==> src/rtl/bit_serial_adder_if.sv <==
// Operand/result bus of the bit-serial adder plus the link to the external 1-bit full adder.
// slave is the controller's view; master is the view of the software/test side and the full adder.
interface bit_serial_adder_if #(
    parameter int WIDTH = 8
);
    logic             start;
    logic [WIDTH-1:0] A_in;
    logic [WIDTH-1:0] B_in;
    logic             Cin_in;
    logic             busy;
    logic             done;
    logic [WIDTH-1:0] S_out;
    logic             Cout_out;
    logic             fa_A;
    logic             fa_B;
    logic             fa_Cin;
    logic             fa_S;
    logic             fa_Cout;

    modport slave (
        input  start, A_in, B_in, Cin_in, fa_S, fa_Cout,
        output busy, done, S_out, Cout_out, fa_A, fa_B, fa_Cin
    );

    modport master (
        output start, A_in, B_in, Cin_in, fa_S, fa_Cout,
        input  busy, done, S_out, Cout_out, fa_A, fa_B, fa_Cin
    );
endinterface

==> src/rtl/bit_serial_adder.sv <==
// Streams two WIDTH-bit operands LSB-first through an external full adder and collects
// the sum bit by bit, feeding the registered carry back each cycle.
module bit_serial_adder #(
    parameter int WIDTH = 8
) (
    input  logic                clk,
    input  logic                rst,
    bit_serial_adder_if.slave   bus
);
    // state   | meaning
    // IDLE    | waiting for start, full adder inputs held at 0
    // RUN     | one operand bit per cycle through the full adder, WIDTH cycles
    // DONE    | result registered, done pulses for one cycle
    localparam int CW = $clog2(WIDTH) + 1;

    localparam logic [1:0] ST_IDLE = 2'd0;
    localparam logic [1:0] ST_RUN  = 2'd1;
    localparam logic [1:0] ST_DONE = 2'd2;

    logic [1:0]       state;
    logic [WIDTH-1:0] a_sh;
    logic [WIDTH-1:0] b_sh;
    logic [WIDTH-1:0] s_sh;
    logic             carry;
    logic [CW-1:0]    cnt;
    logic [WIDTH-1:0] s_reg;
    logic             cout_reg;
    logic             run;
    logic             last_bit;

    assign run      = (state == ST_RUN);
    assign last_bit = (cnt == CW'(WIDTH - 1));

    // Full adder inputs are gated so the adder sees zeros outside RUN.
    assign bus.fa_A     = run & a_sh[0];
    assign bus.fa_B     = run & b_sh[0];
    assign bus.fa_Cin   = run & carry;
    assign bus.busy     = (state == ST_RUN) || (state == ST_DONE);
    assign bus.done     = (state == ST_DONE);
    assign bus.S_out    = s_reg;
    assign bus.Cout_out = cout_reg;

    always_ff @(posedge clk or posedge rst) begin
        if (rst) begin
            state    <= ST_IDLE;
            a_sh     <= '0;
            b_sh     <= '0;
            s_sh     <= '0;
            carry    <= 1'b0;
            cnt      <= '0;
            s_reg    <= '0;
            cout_reg <= 1'b0;
        end else begin
            case (state)
                ST_IDLE: begin
                    if (bus.start) begin
                        a_sh  <= bus.A_in;
                        b_sh  <= bus.B_in;
                        carry <= bus.Cin_in;
                        cnt   <= '0;
                        state <= ST_RUN;
                    end
                end
                ST_RUN: begin
                    s_sh  <= {bus.fa_S, s_sh[WIDTH-1:1]};
                    carry <= bus.fa_Cout;
                    a_sh  <= {1'b0, a_sh[WIDTH-1:1]};
                    b_sh  <= {1'b0, b_sh[WIDTH-1:1]};
                    cnt   <= cnt + 1'b1;
                    // Final sum bit goes straight into the result so it is valid in DONE.
                    if (last_bit) begin
                        s_reg    <= {bus.fa_S, s_sh[WIDTH-1:1]};
                        cout_reg <= bus.fa_Cout;
                        state    <= ST_DONE;
                    end
                end
                ST_DONE: begin
                    state <= ST_IDLE;
                end
                default: begin
                    state <= ST_IDLE;
                end
            endcase
        end
    end
endmodule

==> src/flat_wrapper.sv <==
// flat-port wrapper written by rule: the top's interface ports become plain ports
module bit_serial_adder_flat 
#(
    parameter int WIDTH = 8
)
  (clk, rst, bus_start, bus_A_in, bus_B_in, bus_Cin_in, bus_fa_S, bus_fa_Cout, bus_busy, bus_done, bus_S_out, bus_Cout_out, bus_fa_A, bus_fa_B, bus_fa_Cin);
  bit_serial_adder_if #(.WIDTH(WIDTH)) bus_i ();
  input  logic clk;
  input  logic rst;
  input wire logic [$bits(bus_i.start)-1:0] bus_start;
  input wire logic [$bits(bus_i.A_in)-1:0] bus_A_in;
  input wire logic [$bits(bus_i.B_in)-1:0] bus_B_in;
  input wire logic [$bits(bus_i.Cin_in)-1:0] bus_Cin_in;
  input wire logic [$bits(bus_i.fa_S)-1:0] bus_fa_S;
  input wire logic [$bits(bus_i.fa_Cout)-1:0] bus_fa_Cout;
  output wire logic [$bits(bus_i.busy)-1:0] bus_busy;
  output wire logic [$bits(bus_i.done)-1:0] bus_done;
  output wire logic [$bits(bus_i.S_out)-1:0] bus_S_out;
  output wire logic [$bits(bus_i.Cout_out)-1:0] bus_Cout_out;
  output wire logic [$bits(bus_i.fa_A)-1:0] bus_fa_A;
  output wire logic [$bits(bus_i.fa_B)-1:0] bus_fa_B;
  output wire logic [$bits(bus_i.fa_Cin)-1:0] bus_fa_Cin;
  assign bus_i.start = bus_start;
  assign bus_i.A_in = bus_A_in;
  assign bus_i.B_in = bus_B_in;
  assign bus_i.Cin_in = bus_Cin_in;
  assign bus_i.fa_S = bus_fa_S;
  assign bus_i.fa_Cout = bus_fa_Cout;
  assign bus_busy = bus_i.busy;
  assign bus_done = bus_i.done;
  assign bus_S_out = bus_i.S_out;
  assign bus_Cout_out = bus_i.Cout_out;
  assign bus_fa_A = bus_i.fa_A;
  assign bus_fa_B = bus_i.fa_B;
  assign bus_fa_Cin = bus_i.fa_Cin;
  bit_serial_adder #(.WIDTH(WIDTH)) u_core (.clk(clk), .rst(rst), .bus(bus_i));
endmodule
==> config.mk <==
export PLATFORM = ihp-sg13g2
export DESIGN_NAME = bit_serial_adder_flat
export DESIGN_NICKNAME = d
export VERILOG_FILES = /design/src/rtl/bit_serial_adder_if.sv /design/src/rtl/bit_serial_adder.sv /design/src/flat_wrapper.sv
export SDC_FILE = /design/constraint.sdc
export NUM_CORES = 1
export LEC_CHECK = 0
export BUFFER_PORTS_ARGS = -buffer_cell sg13g2_buf_1
export CORE_MARGIN = 30
export CORE_UTILIZATION = 59
export CTS_CLUSTER_DIAMETER = 40
export DETAILED_ROUTE_END_ITERATION = 12
export HOLD_SLACK_MARGIN = 0.15
export MAX_ROUTING_LAYER = Metal4
export PLACE_DENSITY = 0.95
export SETUP_SLACK_MARGIN = 0.1
export SLEW_MARGIN = 5
export SYNTH_ARGS = -nofsm -noshare
export SYNTH_HDL_FRONTEND = slang
export SYNTH_SLANG_ARGS = --single-unit
==> constraint.sdc <==
create_clock -name clk -period 1.5 [get_ports clk]
set_input_delay 0.075 -clock clk [delete_from_list [all_inputs] [get_ports clk]]
set_output_delay 0.075 -clock clk [all_outputs]
set_load 0.1 [all_outputs]
==> impl_metrics.ini, run 1 <==
[synth]
synth_xor_xnor_area_share_pct = 0
synthTopCellsByArea = dfrbpq_1 60%, mux2_1 28%, o21ai_1 2.0%
synth_comb_area_leader = multiplexers
synth-simple-area-share_pct = 5.92
synth_top_cell_area_share_pct = 59.9
yosysTopAreaCell = dfrbpq_1
yosysWarnings = 1
synth_nets = 151
synth_area_mm2 = 0.00319
synth_cell_types = 19
synth-compound-area-share_pct = 2.67
synth_mux_area_share_pct = 27.9
syn_inst = 129
ys_seq_area_share_pct = 59.9
synth_seq_cells = 39
avgSynthCellArea_um2 = 24.7

[pwr]
p_int_mw = 2.95
switching_share_pct = 32.1
combPwrFrac_pct = 38.3
p_seq_share_pct = 51.8
p_clk_share_pct = 10.0
p_switching_mw = 1.40
vdd.ir_drop.worst_uv = 5120
p_leak_nw = 122
powerDensity_mw_per_mm2 = 1140

[timing]
skew_ns = 0.00270
slew_headroom_pct = 82.8
fin_crit_ns = 1.28
drv_fanout = 0
max_freq_ghz = 0.780
final.setup.worst_slack_ns = 0.218
setup_viol = 0
period_share_pct = 85.5
worst-slew-pin-transition_ns = 0.430
tns_ns = 0
hold_viol_final = 0
slew_viol_final = 0
rsz0062_at_grt = false

[detailed_routing]
drc = 0
first_pass_iters = 4
vias = 1211
via_per_inst = 6.24
avgRoutedWirePerCell_um = 29.0
drtAntennaViolNets = 0
drt-total-wl_mm = 5.62
drtIter0Drc = 60

[final_layout]
nets = 217
antenna_cells = 0
area_growth_pct = 19.5
design_area_mm2 = 0.00381
drive_gt1_share_pct = 7.73

[grt]
use_metal2_pct = 11.3
grt_first_pass_wirelength_mm = 8.55
overflow = 0
use_metal4_pct = 0
grt_pass1_vias = 1247
gr-usage-all-layers_pct = 6.22
grt-busiest-layer = Metal2
use_metal3_pct = 7.07
grt_max_degree = 9
antenna_found_initial = 0

[setup_path]
cp.required_ns = 1.42
r2r_start = u_core.state[0]$_DFFE_PP0P_
critPathLaunch = u_core.state[0]$_DFFE_PP0P_
reg2reg_slack_ns = 0.32
critPathMaxFanout = 7
worstPathArrival_ns = 1.21
path_class = flop to primary output
critical_path.startpoint_type = flop
endpoint_kind = primary output
critPathCapture = bus_fa_A
reg2regPathDepth = 4
worstReg2RegEnd = u_core.bus.S_out[0]$_DFFE_PP0P_

[clock_network]
cts_made_buffers = 9
clock_sinks = 39
cts_setup_buffers = 0
ctsResizeCount = 0
cts_root_buf = buf_4
cts_tree = built
clock_latency_ns = 0.22
htreeDepth = 3
cts.clk_slew.worst_paths_ns = 0.04
hold_buffers = 12
cts_max_path_buffers = 2

[placed_design]
place_hpwl_mm = 4.33
place_ws_ns = 0.371
io_buffers = 35
postPlaceCellArea_mm2 = 0.00346
gp_congestion = 0.651

[floorplanning]
die-area_mm2 = 0.0178
die_h_um = 134
die_w_um = 134
start_util_pct = 60.8
taps = 0
coreArea_mm2 = 0.00524
io_pins = 36
row_count = 19

[outcome]
status = completed

[job]
cap_violations = 0

[hold_path]
hp-class = input pin to flop
## layout by cell type, fill, tap and decap left out, types with 4 or more instances in the layout
cell type and n:
inv_1 6, buf_2 4, dlygate4sd3_1 13, o21ai_1 7, buf_1 44, buf_4 9, dfrbpq_1 39, mux2_1 49
## power by group through the flow
stage	sequential, mW	combinational [mW]	clock [mW]
finish	2.25	1.66	0.433
global route	2.28	1.75	0.474
CTS	2.25	1.67	0.442
detailed placement	2.27	1.64	0
global placement	2.24	1.60	0
floorplan	2.60	1.02	0
## through the flow
stage / util [%] / hold WS [ns] / total power [mW] / instances
finish: 72.7 / 0.157 / 4.35 / 194
global route: 72.7 / 0.150 / 4.51 / 194
CTS: 72.4 / 0.150 / 4.36 / 193
detailed placement: 66.0 / 0.295 / 3.91 / 171
global placement: 66.0 / 0.279 / 3.84 / 171
floorplan: - / 0.206 / 3.63 / 129
## worst min path at each step
stage | from | endpoint | slack [ns] | depth (start not counted)
detailed placement | bus_fa_S | u_core.s_sh[7]$_DFFE_PP0P_ | 0.29 | 2
global placement | bus_fa_S | u_core.bus.S_out[7]$_DFFE_PP0P_ | 0.28 | 2
global route | bus_B_in[5] | u_core.b_sh[5]$_DFFE_PP0P_ | 0.15 | 3
floorplan | bus_fa_Cout | u_core.bus.Cout_out$_DFFE_PP0P_ | 0.21 | 1
finish | bus_A_in[4] | u_core.a_sh[4]$_DFFE_PP0P_ | 0.16 | 3
CTS | bus_A_in[4] | u_core.a_sh[4]$_DFFE_PP0P_ | 0.15 | 3
## registers in the layout, summed over array words and instances, names as in the netlist
signal / flops
u_core.bus.S_out: 8
u_core.b_sh: 8
u_core.a_sh: 8
u_core.carry: 1
u_core.state: 2
u_core.bus.Cout_out: 1
u_core.s_sh: 7
u_core.cnt: 4
## worst max-delay path, cell delays in order (launching register included)
cell and delay [ns]:
dfrbpq_1 0.27, inv_1 0.12, nor2_1 0.22, and2_1 0.15, buf_2 0.22
## kinds of logic after synthesis
| family | count (synthesis) |
|---|---|
| compound gates | 9 |
| flops | 39 |
| buf+inv | 11 |
| mux | 49 |
| simple gates | 21 |
## cell usage after synthesis (all sizes together)
cell type and count:
mux2 49, dfrbpq 39, o21ai 7, buf 6, inv 5, and2 3, nand2 3, nand3 3
nor2 3, or2 3, a22oi 2, nand2b 2, nor2b 2, nor3 1, or3 1
## cell type report
class,count,area (um2)
Sequential cell,39,1910
Fill cell,196,1430
Multi-Input combinational cell,79,1170
Timing Repair Buffer,61,568
Clock buffer,9,131
Inverter,5,27.2
Clock inverter,1,5.44
## per-layer routing
metal	vias to the layer above	wire (um)	part of all wire, %
Metal5	-	0	0
Metal4	0	92	1.6
Metal3	30	2510	45
Metal2	567	3020	54
Metal1	614	-	-
Power figures use the tool's default switching activity.
==> run 2: changes to the inputs <==
- CORE_UTILIZATION: 59 -> 54
- PLACE_DENSITY: 0.95 -> 0.92
- REMOVE_ABC_BUFFERS: unset -> 1
- clock period: 1.5 -> 1.4 ns (I/O delays scaled with it)
==> run 2 against run 1 <==
  * Sequential cell count stayed put
  * Cell area rose by 0.76%
  * Clock skew up 0.0029 ns
  * Sequential power up 7%
  * Worst setup slack worse by 0.014 ns
  * Combinational power up 7%
  * Routed wire length grew 5.0%
  * Critical endpoint is now u_core.bus.S_out[0]$_DFFE_PP0P_
  * Critical path depth unchanged
  * Hold slack lost 0.0049 ns
  * Count of clock-buffer cells in the layout unchanged
  * First-iteration DRC count up 10%
  * Power rose by 7.6%
==> impl_metrics.ini, run 2 (same netlist as run 1, synthesis figures left out) <==
[placed_design]
io_buffers = 35
gp_congestion = 0.612
place_hpwl_mm = 4.52
place_inst = 172
place_ws_ns = 0.248

[final_layout]
area_growth_pct = 20.4
antenna_cells = 0
final_common_cell = mux2_1
fill_cells = 247
final_cell_mix = 49 x mux2_1, 42 x buf_1, 39 x dfrbpq_1
nets = 219
stdcell_count = 196
drive_gt1_share_pct = 9.18

[setup_path]
worstPathArrival_ns = 1.30
path_class = flop to flop
critPathMaxFanout = 8
critical_path.startpoint_type = flop
cpPeakStageDelay_ns = 0.31
path_buf_inv = 1
path_cells = nand3_1 -> or3_1 -> buf_1 -> mux2_1
cp_slowest_cell = or3_1
cp.required_ns = 1.50
critPathTopFamily = simple AND/OR/NAND/NOR gates
endpoint_kind = flop

[clock_network]
htreeDepth = 3
clock_latency_ns = 0.22
cts_setup_buffers = 0
cts.clk_slew.worst_paths_ns = 0.04
cts_tree = built
clock_sinks = 39
cts_made_buffers = 9
cts_root_buf = buf_4
cts_max_path_buffers = 2

[outcome]
status = completed

[timing]
worst-slew-pin-transition_ns = 0.443
slew_headroom_pct = 82.4
rsz0062_at_grt = false
setup_viol = 0
fin_crit_ns = 1.20
hold_viol_final = 0
skew_ns = 0.00557
tns_ns = 0
max_freq_ghz = 0.837
slew_viol_final = 0
drv_fanout = 0
period_share_pct = 85.4
holdWs_ns = 0.152
final.setup.worst_slack_ns = 0.205

[detailed_routing]
drtAntennaViolNets = 0
wl_metal3_mm = 2.15
drt-total-wl_mm = 5.90
via_per_inst = 6.03
wl_metal2_mm = 3.67
wl_metal4_um = 76
drtIter0Drc = 66
first_pass_iters = 4
vias = 1182
avgRoutedWirePerCell_um = 30.1
drc = 0

[pwr]
vdd.ir_drop.worst_uv = 4810
p_leak_nw = 152
powerDensity_mw_per_mm2 = 1220
total_power_mw = 4.68

[grt]
overflow = 0
antenna_found_initial = 0
grt_pass1_vias = 1277
grt_max_degree = 9
gr-usage-all-layers_pct = 6.03
grt_first_pass_wirelength_mm = 8.99

[floorplanning]
coreArea_mm2 = 0.00577
start_util_pct = 55.3
die-area_mm2 = 0.0187
taps = 0
die_h_um = 137
die_w_um = 137
row_count = 20
io_pins = 36

[hold_path]
hp-class = input pin to flop

[job]
cap_violations = 0
-- run 2: cell types whose count changed in the layout (fill, tap and decap cells not counted), sizes merged --
cell	change
buf	+1
dlygate4sd3	+1
-- run 2: layer usage --
metal   global-route usage [%]  vias to the layer above  share of wire (%)
Metal5                       -                        -                  0
Metal1                       -                      616                  -
Metal4                       0                        0                1.3
Metal2                    12.6                      543                 62
Metal3                    5.60                       23                 36
-- run 2: repair_timing --
action	4_1_cts	5_1_grt
endpoints found under the hold margin	15	0
setup endpoints to repair	0	4
resized for setup	0	1
hold buffers	14	0
-- run 2: cell type report --
type                       instances  area (um2)  area share, %
sequential                        39        1910           49.8
multi-input combinational         79        1170           30.4
timing repair buffer              63         597           15.6
clock buffer                       9         131           3.40
inverter                           5        27.2          0.709
clock inverter                     1        5.44          0.142
-- run 2: stage by stage --
step	utilization, %	area [um2]
global placement	60.1	3470
CTS	66.4	3830
floorplan	-	3100
finish	66.5	3840
detailed placement	60.1	3470
global route	66.5	3840
-- run 2: worst paths after layout --
kind / startpoint / endpoint / slack, ns / depth (start not counted)
min in group asynchronous: rst / u_core.s_sh[5]$_DFFE_PP0P_ / 0.18 / 2
hold / removal: bus_B_in[4] / u_core.b_sh[4]$_DFFE_PP0P_ / 0.15 / 3
setup / recovery: u_core.cnt[0]$_DFFE_PP0P_ / u_core.bus.S_out[0]$_DFFE_PP0P_ / 0.20 / 4
setup reg to reg: u_core.cnt[0]$_DFFE_PP0P_ / u_core.bus.S_out[0]$_DFFE_PP0P_ / 0.20 / 4
max in group asynchronous: rst / u_core.b_sh[0]$_DFFE_PP0P_ / 0.84 / 4
hold reg to reg: u_core.bus.Cout_out$_DFFE_PP0P_ / u_core.bus.Cout_out$_DFFE_PP0P_ / 0.32 / 1
-- run 2: report_power, final --
| part | switching, mW | internal (mW) | total, mW |
|---|---|---|---|
| sequential | 0.205 | 2.20 | 2.41 |
| combinational | 1.06 | 0.724 | 1.78 |
| clock | 0.248 | 0.238 | 0.485 |
| total | 1.51 | 3.16 | 4.68 |
-- run 2: worst min-delay path: stages --
cell,delay [ns]
buf_1,0.05
mux2_1,0.09
mux2_1,0.10
==> run 3: changes to the inputs <==
- CORE_MARGIN: 30 -> 20
==> run 3 against run 2 <==
  * Sequential power is essentially flat
  * Register-to-register slack is essentially flat
  * Largest power group unchanged
  * Critical path depth is the same
  * Largest cell class unchanged
  * Combinational power is essentially flat
  * Hold slack gained 0.0096 ns
  * Maximum frequency is essentially flat
  * Count of clock-buffer cells in the layout is the same
  * Routed wire length grew 1.6%
  * Critical path type unchanged
  * First-iteration DRC count shrank 6.1%
==> impl_metrics.ini, run 3 (same netlist as run 1, synthesis figures left out) <==
[pwr]
combPwrFrac_pct = 38.0
p_int_mw = 3.17
switching_share_pct = 32.4
p_leak_nw = 132
vdd.ir_drop.worst_uv = 9960
p_seq_share_pct = 51.6
p_switching_mw = 1.52
powerDensity_mw_per_mm2 = 1210
p_clk_share_pct = 10.3

[detailed_routing]
first_pass_iters = 4
drtAntennaViolNets = 0
drt-total-wl_mm = 6.00
via_per_inst = 6.18
avgRoutedWirePerCell_um = 29.9
drc = 0
vias = 1243
drtIter0Drc = 62

[placed_design]
place_ws_ns = 0.240
place_hpwl_mm = 4.10
io_buffers = 35
gp_congestion = 0.626

[grt]
grt_pass1_vias = 1333
grt-busiest-layer = Metal2
use_metal2_pct = 17.3
use_metal4_pct = 0
antenna_found_initial = 0
overflow = 0
gr-usage-all-layers_pct = 8.62
grt_first_pass_wirelength_mm = 9.24
grt_max_degree = 9
use_metal3_pct = 8.56

[setup_path]
worstPathArrival_ns = 1.30
cp_slowest_cell = dfrbpq_1
path_cells = nor2_1 -> or2_1 -> buf_1 -> mux2_1
critical_path.startpoint_type = flop
endpoint_kind = flop
cp.required_ns = 1.50
critPathMaxFanout = 8
path_class = flop to flop
cpPeakStageDelay_ns = 0.25

[clock_network]
htreeDepth = 3
clock_latency_ns = 0.22
cts_made_buffers = 9
cts.clk_slew.worst_paths_ns = 0.04
cts_tree = built
clock_sinks = 39
cts_max_path_buffers = 2
cts_root_buf = buf_4

[timing]
worst-slew-pin-transition_ns = 0.433
skew_ns = 0.00662
max_freq_ghz = 0.837
rsz0062_at_grt = false
slew_viol_final = 0
period_share_pct = 85.4
fin_crit_ns = 1.20
final.setup.worst_slack_ns = 0.205
slew_headroom_pct = 82.7
setup_viol = 0
hold_viol_final = 0
drv_fanout = 0
tns_ns = 0

[hold_path]
hp-class = input pin to flop

[final_layout]
final_common_cell = mux2_1
antenna_cells = 0
drive_gt1_share_pct = 7.96
area_growth_pct = 22.0
nets = 224
final_cell_mix = 49 x mux2_1, 47 x buf_1, 39 x dfrbpq_1

[floorplanning]
die_h_um = 117
taps = 0
coreArea_mm2 = 0.00548
die-area_mm2 = 0.0137
io_pins = 36
start_util_pct = 58.2
die_w_um = 117
row_count = 19

[outcome]
status = completed

[job]
cap_violations = 0
-- run 3: cell types whose count changed in the layout (fill, tap and decap cells not counted), sizes merged --
cell	change
dlygate4sd3	+2
buf	+3
-- run 3: metal layers --
metal   wire, um  part of all wire (%)
Metal2      3290                    55
Metal3      2450                    41
Metal4       261                   4.4
Metal5         0                     0
-- run 3: power groups by stage --
stage                     combinational [mW]  sequential, mW  clock [mW]
final                                   1.79            2.42       0.485
after global routing                    1.88            2.47       0.525
after CTS                               1.77            2.42       0.479
after detailed placement                1.73            2.44           0
after global placement                  1.69            2.42           0
after floorplan                         1.03            2.80           0
-- run 3: final timing paths --
check,start,endpoint,slack [ns],depth (start not counted)
setup reg to reg,u_core.state[0]$_DFFE_PP0P_,u_core.carry$_DFFE_PP0P_,0.20,4
setup / recovery,u_core.state[0]$_DFFE_PP0P_,u_core.carry$_DFFE_PP0P_,0.20,4
min in group asynchronous,rst,u_core.bus.S_out[5]$_DFFE_PP0P_,0.20,2
max in group asynchronous,rst,u_core.b_sh[4]$_DFFE_PP0P_,0.76,4
hold reg to reg,u_core.b_sh[1]$_DFFE_PP0P_,u_core.b_sh[1]$_DFFE_PP0P_,0.32,1
hold / removal,bus_B_in[6],u_core.b_sh[6]$_DFFE_PP0P_,0.16,3
-- run 3: through the flow --
stage / power, mW / instance area, um2 / hold slack, ns / util (%) / cells
finish: 4.69 / 3890 / 0.161 / 70.9 / 201
global route: 4.88 / 3890 / 0.172 / 70.9 / 201
CTS: 4.67 / 3870 / 0.151 / 70.6 / 199
detailed placement: 4.17 / 3470 / 0.278 / 63.4 / 173
global placement: 4.11 / 3470 / 0.285 / 63.4 / 173
floorplan: 3.82 / 3100 / 0.201 / - / 123
-- run 3: worst max-delay path: cells and delay by family (launching register included) --
family	cells	cell delay, ns
and+or+nand+nor	2	0.34
DFF	1	0.25
buffers and inverters	1	0.25
muxes	1	0.23
-- run 3: final cells by class --
type,count,area (um2)
Fill cell,225,1590
Inverter,5,27.2
Multi-Input combinational cell,79,1170
Clock buffer,9,131
Clock inverter,1,5.44
Sequential cell,39,1910
Timing Repair Buffer,68,648
-- run 3: timing repair --
action                     4_1_cts  5_1_grt
hold buffers                    16        0
hold endpoints to repair        17        0
setup buffers                    0        2
setup endpoints to repair        0        5
gates resized for setup          0        1
